File: src/rtl/go_pkg.sv
// Shared Go types: cell and board encodings, move and reject-code constants,
// and the sequencer state encoding.
package go_pkg;

  typedef logic [1:0] cell_t;
  typedef cell_t [8:0][8:0] board_t;

  localparam cell_t      EMPTY       = 2'b00;
  localparam cell_t      BLACK       = 2'b01;
  localparam cell_t      WHITE       = 2'b10;
  localparam cell_t      KO_SENTINEL = 2'b11;
  localparam logic [7:0] PASS_MOVE   = 8'hFF;
  localparam board_t     KO_CLEAR    = {81{KO_SENTINEL}};

  typedef enum logic [1:0] {
    WRONG_SRC = 2'd0,
    OFF_BOARD = 2'd1,
    OCCUPIED  = 2'd2,
    ILLEGAL   = 2'd3
  } reject_t;

  typedef enum logic [2:0] {
    S_IDLE, S_CHECK, S_LAUNCH, S_WAIT, S_COMMIT, S_REJECT, S_OVER
  } seq_state_t;

  function automatic logic on_board(input logic [7:0] mv);
    return (mv[7:4] <= 4'd8) && (mv[3:0] <= 4'd8);
  endfunction

endpackage

File: src/rtl/move_arbiter.sv
// Two-port fixed-priority valid/ready arbiter; port 0 wins, and the granted
// port index and move are held until the next grant.
module move_arbiter
  import go_pkg::*;
(
  input  logic            i_clk,
  input  logic            i_rst,
  input  logic            i_open,
  input  logic [1:0]      i_valid,
  input  logic [1:0][7:0] i_move,
  output logic [1:0]      o_ready,
  output logic            o_grant,
  output logic            o_port,
  output logic [7:0]      o_move
);

  logic [1:0] w_hs;
  logic       r_port;
  logic [7:0] r_move;

  // Port 1 is only readied when port 0 is not competing in the same cycle.
  assign o_ready[0] = i_open;
  assign o_ready[1] = i_open & ~i_valid[0];
  assign w_hs       = i_valid & o_ready;
  assign o_grant    = |w_hs;
  assign o_port     = r_port;
  assign o_move     = r_move;

  always_ff @(posedge i_clk) begin
    if (i_rst) begin
      r_port <= 1'b0;
      r_move <= PASS_MOVE;
    end else if (o_grant) begin
      r_port <= ~w_hs[0];
      r_move <= w_hs[0] ? i_move[0] : i_move[1];
    end
  end

endmodule

File: src/rtl/game_sequencer.sv
// Per-ply sequencer for board_updater: arbitrates the two move sources,
// pre-checks each move, launches the engine and owns the committed game state.
//
// state    | meaning
// S_IDLE   | accept a request; apply a pending or live new_game first
// S_CHECK  | source / bounds / occupancy checks on the latched move
// S_LAUNCH | upd_start pulse
// S_WAIT   | waiting for the engine verdict, watchdog running
// S_COMMIT | move_done pulse, state already updated
// S_REJECT | move_reject pulse with reject_code
// S_OVER   | two consecutive passes; only new_game leaves
module game_sequencer
  import go_pkg::*;
#(
  parameter int TIMEOUT_CYCLES = 4096,
  parameter int MOVE_CNT_W     = 9
) (
  input  logic                  clk_in,
  input  logic                  rst_in,
  input  logic                  new_game,
  input  logic [1:0]            color_src,
  input  logic [1:0]            req_valid,
  input  logic [1:0][7:0]       req_move,
  output logic [1:0]            req_ready,
  output logic                  move_done,
  output logic                  move_reject,
  output logic [1:0]            reject_code,
  output logic                  upd_start,
  output board_t                upd_board,
  output board_t                upd_ko_board,
  output logic                  upd_turn,
  output logic [7:0]            upd_move,
  input  board_t                upd_next_board,
  input  logic                  upd_valid,
  input  logic                  upd_invalid,
  output board_t                board,
  output logic                  turn,
  output logic [MOVE_CNT_W-1:0] move_count,
  output logic                  game_over,
  output logic                  timeout_err
);

  localparam int WD_W = $clog2(TIMEOUT_CYCLES + 1);

  seq_state_t            r_state;
  board_t                r_board;
  board_t                r_ko;
  logic                  r_turn;
  logic [MOVE_CNT_W-1:0] r_move_count;
  logic [1:0]            r_pass_cnt;
  logic                  r_game_over;
  logic                  r_timeout_err;
  logic                  r_ng_pend;
  logic                  r_move_done;
  logic                  r_move_reject;
  reject_t               r_reject_code;
  logic                  r_upd_start;
  logic [WD_W-1:0]       r_wd_cnt;

  logic                  w_rest_state;
  logic                  w_clear;
  logic                  w_open;
  logic                  w_grant;
  logic                  w_port;
  logic [7:0]            w_move;
  logic [3:0]            w_row;
  logic [3:0]            w_col;
  logic                  w_is_pass;

  assign w_rest_state = (r_state == S_IDLE) || (r_state == S_OVER);
  assign w_clear      = w_rest_state && (new_game || r_ng_pend);
  // A restart takes the whole IDLE cycle, so no request is accepted alongside it.
  assign w_open       = (r_state == S_IDLE) && !new_game && !r_ng_pend;
  assign w_row        = w_move[7:4];
  assign w_col        = w_move[3:0];
  assign w_is_pass    = (w_move == PASS_MOVE);

  move_arbiter u_arb (
    .i_clk   (clk_in),
    .i_rst   (rst_in),
    .i_open  (w_open),
    .i_valid (req_valid),
    .i_move  (req_move),
    .o_ready (req_ready),
    .o_grant (w_grant),
    .o_port  (w_port),
    .o_move  (w_move)
  );

  always_ff @(posedge clk_in) begin
    if (rst_in) begin
      r_state       <= S_IDLE;
      r_board       <= '0;
      r_ko          <= KO_CLEAR;
      r_turn        <= 1'b0;
      r_move_count  <= '0;
      r_pass_cnt    <= '0;
      r_game_over   <= 1'b0;
      r_timeout_err <= 1'b0;
      r_ng_pend     <= 1'b0;
      r_move_done   <= 1'b0;
      r_move_reject <= 1'b0;
      r_reject_code <= WRONG_SRC;
      r_upd_start   <= 1'b0;
      r_wd_cnt      <= '0;
    end else begin
      r_move_done   <= 1'b0;
      r_move_reject <= 1'b0;
      r_upd_start   <= 1'b0;
      if (new_game && !w_rest_state) r_ng_pend <= 1'b1;

      if (w_clear) begin
        r_state      <= S_IDLE;
        r_board      <= '0;
        r_ko         <= KO_CLEAR;
        r_turn       <= 1'b0;
        r_move_count <= '0;
        r_pass_cnt   <= '0;
        r_game_over  <= 1'b0;
        r_ng_pend    <= 1'b0;
      end else begin
        case (r_state)
          S_IDLE:   if (w_grant) r_state <= S_CHECK;
          S_CHECK: begin
            if (w_port != color_src[r_turn]) begin
              r_reject_code <= WRONG_SRC;
              r_move_reject <= 1'b1;
              r_state       <= S_REJECT;
            end else if (!w_is_pass && !on_board(w_move)) begin
              r_reject_code <= OFF_BOARD;
              r_move_reject <= 1'b1;
              r_state       <= S_REJECT;
            end else if (!w_is_pass && r_board[w_row][w_col] != EMPTY) begin
              r_reject_code <= OCCUPIED;
              r_move_reject <= 1'b1;
              r_state       <= S_REJECT;
            end else begin
              r_upd_start <= 1'b1;
              r_state     <= S_LAUNCH;
            end
          end
          S_LAUNCH: begin
            r_wd_cnt <= '0;
            r_state  <= S_WAIT;
          end
          S_WAIT: begin
            if (upd_invalid) begin
              r_reject_code <= ILLEGAL;
              r_move_reject <= 1'b1;
              r_state       <= S_REJECT;
            end else if (upd_valid) begin
              if (w_is_pass) begin
                r_ko       <= KO_CLEAR;
                r_pass_cnt <= r_pass_cnt + 1'b1;
              end else begin
                r_ko       <= r_board;
                r_board    <= upd_next_board;
                r_pass_cnt <= '0;
              end
              r_turn <= ~r_turn;
              if (r_move_count != '1) r_move_count <= r_move_count + 1'b1;
              r_move_done <= 1'b1;
              r_state     <= S_COMMIT;
            end else if (r_wd_cnt == WD_W'(TIMEOUT_CYCLES - 1)) begin
              r_reject_code <= ILLEGAL;
              r_move_reject <= 1'b1;
              r_timeout_err <= 1'b1;
              r_state       <= S_REJECT;
            end else begin
              r_wd_cnt <= r_wd_cnt + 1'b1;
            end
          end
          S_COMMIT: begin
            if (r_pass_cnt == 2'd2) begin
              r_game_over <= 1'b1;
              r_state     <= S_OVER;
            end else begin
              r_state <= S_IDLE;
            end
          end
          S_REJECT: r_state <= S_IDLE;
          S_OVER:   r_state <= S_OVER;
          default:  r_state <= S_IDLE;
        endcase
      end
    end
  end

  assign move_done    = r_move_done;
  assign move_reject  = r_move_reject;
  assign reject_code  = r_reject_code;
  assign upd_start    = r_upd_start;
  assign upd_board    = r_board;
  assign upd_ko_board = r_ko;
  assign upd_turn     = r_turn;
  assign upd_move     = w_move;
  assign board        = r_board;
  assign turn         = r_turn;
  assign move_count   = r_move_count;
  assign game_over    = r_game_over;
  assign timeout_err  = r_timeout_err;

endmodule

File: config.mk
export PLATFORM = asap7
export DESIGN_NAME = game_sequencer
export DESIGN_NICKNAME = d
export VERILOG_FILES = /design/src/rtl/go_pkg.sv /design/src/rtl/move_arbiter.sv /design/src/rtl/game_sequencer.sv
export SDC_FILE = /design/constraint.sdc
export NUM_CORES = 1
export LEC_CHECK = 0
export BUFFER_PORTS_ARGS = -buffer_cell BUFx2_ASAP7_75t_R
export CORE_MARGIN = 1
export CORE_UTILIZATION = 40
export CORNER = WC
export CTS_CLUSTER_SIZE = 10
export DETAILED_ROUTE_END_ITERATION = 10
export PLACE_DENSITY_LB_ADDON = 0.15
export SLEW_MARGIN = 0
export SYNTH_ARGS = -nofsm -noshare
export SYNTH_HDL_FRONTEND = slang
export SYNTH_SLANG_ARGS = --single-unit
File: constraint.sdc
# times in ps, capacitances in fF
create_clock -name clk_in -period 770 [get_ports clk_in]
set_clock_uncertainty 5 [all_clocks]
set_input_delay 154 -clock clk_in [delete_from_list [all_inputs] [get_ports clk_in]]
set_output_delay 154 -clock clk_in [all_outputs]
set_load 3 [all_outputs]
-- After elaboration in Yosys (flattened, before gate mapping)
Index checks and enable logic that the tools add are counted.
- register bits: 369
- input bits: 187
- output and inout bits: 514
- word-level logic and storage cells: 281
- add/subtract/negate cells: 3
- $lt $le $gt $ge: 5
- equal/unequal tests: 18
- multiplexer cells: 38
- bitwise logic cells: 11
- reductions and logical operators: 30
- operator list (cell ; count):
    162-bit 2-to-1 mux ; 1
    18-bit binary-select mux with 4-bit select ; 1
    13-bit 2-to-1 mux ; 3
    13-bit one-hot mux with 2 select lines ; 1
    3-bit 2-to-1 mux ; 8
    18-bit 2-to-1 mux ; 1
    3-bit one-hot mux with 6 select lines ; 1
    2-bit 2-to-1 mux ; 8
    5-bit AND reduction ; 3
    13-bit by 1-bit adder with 13-bit output (second input constant) ; 1
    13-bit by 12-bit equality test with 1-bit output (second input constant) ; 1
    4-bit by 5-bit less-than comparator with 1-bit output (second input constant) ; 2
    1-bit 2-to-1 mux ; 10
    9-bit by 1-bit adder with 9-bit output (second input constant) ; 1
    9-bit inequality test (second input constant) ; 1
    1-bit NOT ; 9
    2-bit binary-select mux with 4-bit select ; 1
    8-bit equality test (second input constant) ; 1
    4-bit less-or-equal comparator (second input constant) ; 2
    8-bit 2-to-1 mux ; 1
    4-bit inequality test (second input constant) ; 2
    4-bit AND reduction ; 2
    1-bit logical AND ; 7
    3-bit by 2-bit equality test with 1-bit output (second input constant) ; 2
    other kinds (22) ; 35

-- Logic depth before layout (Yosys ltp)
Gate-level depths: netlist of run 1.
- word-level depth: 10
- gate-level depth with buffers: 12
- depth with buffers taken out: 9

-- Modules after synthesis
A second synthesis of run 1 with hierarchy kept.
- cell total of the unflattened synthesis: 2291
- area total of the unflattened synthesis: 270.240 µm²
- by module, submodules not included (module ; instances ; cells each ; area an instance (µm²) ; seq. area each (µm²)):
    game_sequencer ; 1 ; 2228 ; 262.921 ; 104.976
    move_arbiter ; 1 ; 63 ; 7.319 ; 2.624

-- Worst setup path after synthesis of run 1
No wires, ideal clock.
- path kind: flip-flop to flip-flop
- start point: register r_wd_cnt[0]
- end point: register r_reject_code[1], in the netlist reject_code[1]
- setup time: 27.3 ps
- data arrival time: 609.3 ps
- data required time: 737.7 ps
- setup slack: 128.4 ps
- cell stages (with the launch flop): 11
- path buffers: 1
- clock period less this slack: 641.6 ps
- cell sequence: DFFHQNx1 > OR3x1 > OR4x1 > OR4x1 > OR3x1 > OR4x1 > AND3x1 > NOR2x1 > AND2x2 > OA211x2 > BUFx3
- cells in the longest elaborated chain, start to end: 3
- RTL lines (item ; line ; text):
    start: declaration ; game_sequencer.sv:58 ; logic [WD_W-1:0] r_wd_cnt;
    start signal: assignment ; game_sequencer.sv:170 ; r_wd_cnt <= r_wd_cnt + 1'b1;
    13-bit by 12-bit equality test with 1-bit output ; game_sequencer.sv:164 ; end else if (r_wd_cnt == WD_W'(TIMEOUT_CYCLES - 1)) begin
    3-bit inequality test (no line) ; - ;
    5-bit AND reduction (no line) ; - ;
    end signal: assignment ; game_sequencer.sv:134 ; r_reject_code <= OCCUPIED;
    end signal: assignment ; game_sequencer.sv:148 ; r_reject_code <= ILLEGAL;
    end signal: assignment ; game_sequencer.sv:165 ; r_reject_code <= ILLEGAL;
    end: declaration ; game_sequencer.sv:56 ; reject_t r_reject_code;
No other way between the ends.
A chain may end at the register's enable or synchronous reset.

-- Worst setup path in the final report of run 1
- start point: register u_arb.r_move[5], in the netlist u_arb.o_move[5]
- end point: register r_reject_code[1], in the netlist reject_code[1]
- cells in the longest elaborated chain, start to end: 8
- elaborated cells on any way between the ends: 17
- classes of those cells: order compare: 1; eq/ne: 2; mux: 7; reduce/logical: 7
- RTL lines (item ; line ; text):
    start: declaration ; move_arbiter.sv:19 ; logic [7:0] r_move;
    start signal: assignment ; move_arbiter.sv:35 ; r_move <= w_hs[0] ? i_move[0] : i_move[1];
    18-bit binary-select mux with 4-bit select ; game_sequencer.sv:133 ; end else if (!w_is_pass && r_board[w_row][w_col] != EMPTY) begin
    18-bit 2-to-1 mux (implied by the code) ; game_sequencer.sv:133 ;
    2-bit binary-select mux with 4-bit select ; game_sequencer.sv:133 ;
    2-bit 2-to-1 mux (implied by the code) ; game_sequencer.sv:133 ;
    2-bit nonzero test ; game_sequencer.sv:133 ;
    1-bit logical AND ; game_sequencer.sv:133 ;
    4-bit inequality test (no line) ; - ;
    5-bit AND reduction (no line) ; - ;
    end signal: assignment ; game_sequencer.sv:130 ; r_reject_code <= OFF_BOARD;
    end signal: assignment ; game_sequencer.sv:134 ;
    end signal: assignment ; game_sequencer.sv:148 ;
Several ways; a longest one is shown, not always the timed one. The select of a mux whose other input is x is not followed.

==> out/qor.log, run 1 <==
[cts] CTS sink count 369
[cells_and_area] number of antenna cells inserted 0
[synthesis] number of warnings issued by yosys 1
[power] largest vdd supply drop 1.76 mV
[placed_design] post-detailed-placement half-perimeter wirelength 6660 um
[cells_and_area] most frequent cells in the layout BUFx2_ASAP7_75t_R, INVx1_ASAP7_75t_R, DFFHQNx1_ASAP7_75t_R
[drt] M2 Wirelength 3280 um
[drt] post-detailed-route count of antenna-violating nets 0
[floorplan] ports placed on the boundary 701
[cts] H-tree levels 2
[placed_design] IO buf count 700
[cts] source-to-sink clock delay at the later pin of the worst-skew pair 136 ps
[critical_path] cell class contributing the biggest share of worst-path delay compound AO/OA/AOI/OAI gates
[grt] total congestion overflow 0
[synthesis] share of the synthesized area in compound gates (AO/OA/AOI/OAI) 27.5%
[sta] Worst-Margin Slew 299 ps
[critical_path] Buffers & Inverters on Critical Path 1
[drt] vias per cell 7.52
[synthesis] share of the yosys chip area belonging to registers 40.2%
[cells_and_area] Util after Layout 46.6%
[cts] root cell of the clock tree BUFx8_ASAP7_75t_R
[synthesis] Seq cells post-synth 369
[critical_path] Critical Path End Type flop
[critical_path] worst path required time 888 ps
[floorplan] starting utilization of the core area 40.5%
[power] LEAKAGE 4.50 uW
[power] cell area power density 3320 nW/um^2
[floorplan] Die Y 27.9 um
[synthesis] post-synthesis cell count 2272
[cts] clock tree from TritonCTS built
[drt] total length of routed wires 8860 um
[drt] total via count after detailed routing 21100
[synthesis] area fraction in and, or, nand and nor cells after synthesis 12.4%
[critical_path] cell with the largest stage delay on the worst path DFFHQNx3_ASAP7_75t_R
[synthesis] synthesized area per cell 0.118 um^2
[hold_path] Hold/Removal Path Class input pin to flop
[synthesis] adder and majority gate portion of the synthesized area 0%
[synthesis] post-synth top area share 40.2%
[synthesis] dominant combinational cell family by area after synthesis compound AO/OA/AOI/OAI gates
[synthesis] leading post-synthesis cells by cell area DFFHQNx1_ASAP7_75t_R, BUFx2_ASAP7_75t_R, OA211x2_ASAP7_75t_R
[critical_path] Critical Path, Cell by Cell INVx2 -> OA211x2 -> OR4x1 -> OA211x2 -> OA22x2 -> AO21x1 -> AO31x2 -> AND2x2 -> OA211x2
[drt] wire length on M3 3970 um
[drt] drt pass-1 iters 6
[floorplan] die outline width 27.9 um
[cts] hold buffer count at cts 0
[synthesis] most area-hungry cell type in the Yosys netlist DFFHQNx1_ASAP7_75t_R
[drt] total DRC errors in the routed layout 0
[cts] Worst-path clk slew 16 ps
[cts] number of gates given a new drive strength after cts 0
[critical_path] CP Max Fanout 28
[sta] hold violation count in the final report 0
[critical_path] maximum cell stage delay along the critical path 151 ps
[grt] largest net degree at the start of global routing 109
[floorplan] number of rows created at floorplan 95
[critical_path] WS Path Type flop to flop
[drt] initial drt markers 523
[critical_path] most used cell, CP OA211x2_ASAP7_75t_R
[grt] first-pass GRT wire length 12200 um
[grt] vias in the first global route 19400
[drt] average wire per standard cell 3.15 um
[floorplan] core box area 662 um^2
[sta] final count of negative-setup-slack endpoints 0
[placed_design] RD Place Congestion 0.588
[critical_path] signal arrival time at the worst endpoint 795 ps
[grt] global routing usage summed across all routing layers 13.0%
[sta] RSZ-0062 raised after global routing false
[floorplan] total die area 777 um^2
[sta] Final TNS setup 0 ps
[cells_and_area] share of post-route cells with drive strength above 1 41.8%
[sta] post-layout minimum cycle time 678 ps
[cells_and_area] most common library cell in the layout ignoring fill and taps BUFx2_ASAP7_75t_R
[run] Maximum Capacitance Violations 0
[cells_and_area] post-synthesis to final-layout area growth 15.1%
[cells_and_area] post-layout net count 2748
[synthesis] share of synthesized flip-flops with an asynchronous set or reset 0%
[synthesis] xor and xnor fraction of the mapped netlist area 0.419%
[sta] FMAX 1480 MHz
[sta] Max-slew headroom 6.70%
[critical_path] category of the worst setup path launch point flop
[synthesis] cell area after synthesis 268 um^2
[synthesis] Post-Synthesis Net Count 2459
[synthesis] Synth Flop Type DFFHQNx1_ASAP7_75t_R
[sta] Slew Viols, Final 0
[synthesis] distinct cell type count of the synthesized netlist 34
[cts] Post CTS Setup Buffer Count 0
[cts] total clock buffers created by CTS 42
[status] outcome finished clean
[cts] maximum buffer depth of the clock tree 3
[sta] fraction of the cycle the final worst path needs 88.0%
[drt] M4 WL post-DR 1090 um
where the power goes:
group          internal, uW  leakage, uW  switching (uW)
clock network           303        0.308             178
registers               452         1.07            2.63
logic                  30.8         3.12            52.9
total                   786         4.50             233
through the flow:
step                      setup WS (ps)  std cells  instance area (um^2)  total power [uW]  hold slack (ps)
after global routing               73.1       2809                   308              1050             52.7
after detailed placement            101       2753                   293               554             81.0
final                              92.3       2809                   308              1020             64.0
after CTS                          98.5       2807                   308              1030             56.8
after global placement              104       2753                   293               554             78.9
after floorplan                     128       2272                   268               533             71.4
cells in the mapped netlist, drive strengths merged (2+ instances only):
cell      n
BUF     490
OA21     14
INV     375
AOI22     4
OA211   203
NAND2   218
AND4      5
OAI21    12
OR3      27
AOI211    5
AO21    216
XNOR2     7
OR2      10
AO221     6
NOR2     16
AND2     41
DFFHQN  369
OR4      17
AO32      4
AND3     35
OR5       3
AO22    164
AO211     2
AOI21    22
kinds of logic (layout without fill, tap and decap cells):
family                 after synthesis  after routing
buffers and inverters              865           1164
flip-flops                         369            369
AND/OR/NAND/NOR                    374            374
XOR/XNOR                             7              7
AO/OA/AOI/OAI                      657            657
worst paths after layout:
path / slack [ps] / startpoint / depth (start not counted) / endpoint
setup / recovery: 92 / u_arb.o_move[5]$_SDFFE_PP1P_ / 9 / reject_code[1]$_SDFFE_PP0P_
hold / removal: 64 / upd_next_board[84] / 2 / board[84]$_SDFFE_PP0P_
setup reg to reg: 92 / u_arb.o_move[5]$_SDFFE_PP1P_ / 9 / reject_code[1]$_SDFFE_PP0P_
hold reg to reg: 82 / move_count[8]$_SDFFE_PP0P_ / 1 / move_count[8]$_SDFFE_PP0P_
routing by layer:
| metal | global-route usage [%] | vias up |
|---|---|---|
| M2 | 28.9 | 11300 |
| M4 | 5.93 | 456 |
| M3 | 24.9 | 1690 |
| M1 | - | 7719 |
| M7 | 0 | - |
| M5 | 3.97 | 2 |
| M6 | 0 | 0 |
sequential cells by signal (all words and copies together), names as in the netlist, 2 cells and up:
signal        count
board           162
move_count        9
r_pass_cnt        2
r_state           3
r_wd_cnt         13
reject_code       2
u_arb.o_move      8
upd_ko_board    162
area by class of cell:
type / instances / area [um^2]
Fill cell: 3505 / 354
Multi-Input combinational cell: 1038 / 108
Sequential cell: 369 / 108
Timing Repair Buffer: 735 / 54.9
Inverter: 375 / 16.4
Clock buffer: 54 / 14.4
Tap cell: 238 / 6.94
No activity file was read; power rests on OpenSTA's default activity.
==> inputs of run 2 (changes only) <==
- clock period: 770 -> 570 ps (I/O delays scaled with it)
==> out/qor.log, run 2 (synthesis gave the netlist of run 1 again) <==
[status] outcome complete, but fails checks
[status] violated checks setup timing
[critical_path] signal arrival time at the worst endpoint 680 ps
[cts] H-tree levels 2
[critical_path] maximum cell stage delay along the critical path 138 ps
[drt] M4 WL post-DR 1120 um
[floorplan] core box area 662 um^2
[drt] total DRC errors in the routed layout 0
[floorplan] total die area 777 um^2
[sta] Max-slew headroom 35.9%
[sta] fraction of the cycle the final worst path needs 102%
[grt] vias in the first global route 19900
[cts] root cell of the clock tree BUFx8_ASAP7_75t_R
[drt] total via count after detailed routing 21300
[critical_path] cell with the largest stage delay on the worst path DFFHQNx3_ASAP7_75t_R
[drt] wire length on M3 3970 um
[floorplan] ports placed on the boundary 701
[drt] average wire per standard cell 3.06 um
[power] LEAKAGE 4.75 uW
[power] largest vdd supply drop 1.91 mV
[floorplan] number of rows created at floorplan 95
[floorplan] die outline width 27.9 um
[placed_design] IO buf count 700
[run] Maximum Capacitance Violations 0
[cts] source-to-sink clock delay at the later pin of the worst-skew pair 134 ps
[placed_design] RD Place Congestion 0.587
[sta] final count of negative-setup-slack endpoints 5
[cells_and_area] share of post-route cells with drive strength above 1 44.4%
[critical_path] Buffers & Inverters on Critical Path 1
[drt] post-detailed-route count of antenna-violating nets 0
[cells_and_area] most common library cell in the layout ignoring fill and taps BUFx2_ASAP7_75t_R
[cts] total clock buffers created by CTS 42
[sta] RSZ-0062 raised after global routing true
[cells_and_area] post-layout net count 2824
[floorplan] starting utilization of the core area 40.5%
[power] cell area power density 4440 nW/um^2
[cts] hold buffer count at cts 0
[critical_path] worst path required time 670 ps
[cells_and_area] most frequent cells in the layout BUFx2_ASAP7_75t_R, INVx1_ASAP7_75t_R, DFFHQNx1_ASAP7_75t_R
[sta] Worst Hold Margin 22.8 ps
[grt] global routing usage summed across all routing layers 13.0%
[cts] clock tree from TritonCTS built
[grt] total congestion overflow 0
[critical_path] cell class contributing the biggest share of worst-path delay compound AO/OA/AOI/OAI gates
[drt] drt pass-1 iters 4
[grt] largest net degree at the start of global routing 84
[floorplan] Die Y 27.9 um
[sta] hold violation count in the final report 0
[sta] Worst-Margin Slew 205 ps
[hold_path] Hold/Removal Path Class input pin to flop
[placed_design] post-detailed-placement half-perimeter wirelength 6860 um
[cts] Worst-path clk slew 17 ps
[sta] FMAX 1720 MHz
[critical_path] WS Path Type flop to flop
[critical_path] category of the worst setup path launch point flop
[grt] first-pass GRT wire length 12400 um
[cts] CTS sink count 369
[sta] worst path setup slack after routing -10.5 ps
[sta] post-layout minimum cycle time 580 ps
[drt] total length of routed wires 8860 um
[cells_and_area] number of antenna cells inserted 0
[critical_path] Critical Path, Cell by Cell BUFx6f -> OR3x1 -> OA211x2 -> AO221x1 -> AO33x2 -> AOI22x1 -> AND3x1 -> OR4x1 -> AND4x1
[cells_and_area] post-synthesis to final-layout area growth 18.7%
[sta] Slew Viols, Final 0
[drt] vias per cell 7.35
[critical_path] Critical Path End Type flop
[drt] M2 Wirelength 3250 um
[power] total chip power 1410 uW
[critical_path] CP Max Fanout 8
[cts] maximum buffer depth of the clock tree 3
[drt] initial drt markers 510
-- run 2: changes by cell type in the layout (fill, tap and decap cells not counted), sizes merged --
cell   before  now
BUF       789  873
NAND2     218  219
-- run 2: power by group --
part           internal [uW]  switching, uW  total, uW
logic                   52.5           76.5        132
clock network            421            244        666
registers                611           2.40        614
total                   1080            323       1410
-- run 2: what timing repair did --
item,in CTS,in global routing
gates resized for setup,11,42
setup buffers,3,3
endpoints found under the setup margin,40,203
gates cloned,1,2
pin swaps,4,7
-- run 2: layout make-up --
cell class	instances	area (um^2)
Fill cell	3496	344
Tap cell	238	6.94
Multi-Input combinational cell	1039	109
Sequential cell	369	108
Timing Repair Buffer	810	63.0
Inverter	375	16.4
Clock buffer	63	15.0
-- run 2: final timing paths --
kind                            cells past startpoint                    endpoint  slack, ps                         start
worst max register to register                      9     r_state[0]$_SDFFE_PP0P_        -10  u_arb.o_move[4]$_SDFFE_PP1P_
worst min register to register                      1  move_count[8]$_SDFFE_PP0P_         79    move_count[8]$_SDFFE_PP0P_
worst max-delay path                                9     r_state[0]$_SDFFE_PP0P_        -10  u_arb.o_move[4]$_SDFFE_PP1P_
worst min-delay path                                2    r_wd_cnt[1]$_SDFFE_PP0P_         23                        rst_in
-- run 2: metrics by stage --
stage / TNS (ps) / setup slack (ps) / utilization (%) / area, um^2 / instances
after global placement: -29.3 / -8.86 / 45.4 / 300 / 2822
after detailed placement: -65.4 / -15.6 / 45.4 / 300 / 2822
after floorplan: -463 / -59.1 / - / 268 / 2272
final: -38.7 / -10.5 / 48.0 / 318 / 2894
after CTS: -27.4 / -7.83 / 47.8 / 316 / 2889
after global routing: -111 / -22.5 / 48.0 / 318 / 2894
-- run 2: routing by layer --
layer  up-vias  track usage [%]
M2       11400             28.3
M6           0                0
M4         450             6.69
M1        7881                -
M3        1534             25.1
M7           -                0
M5           6             3.96
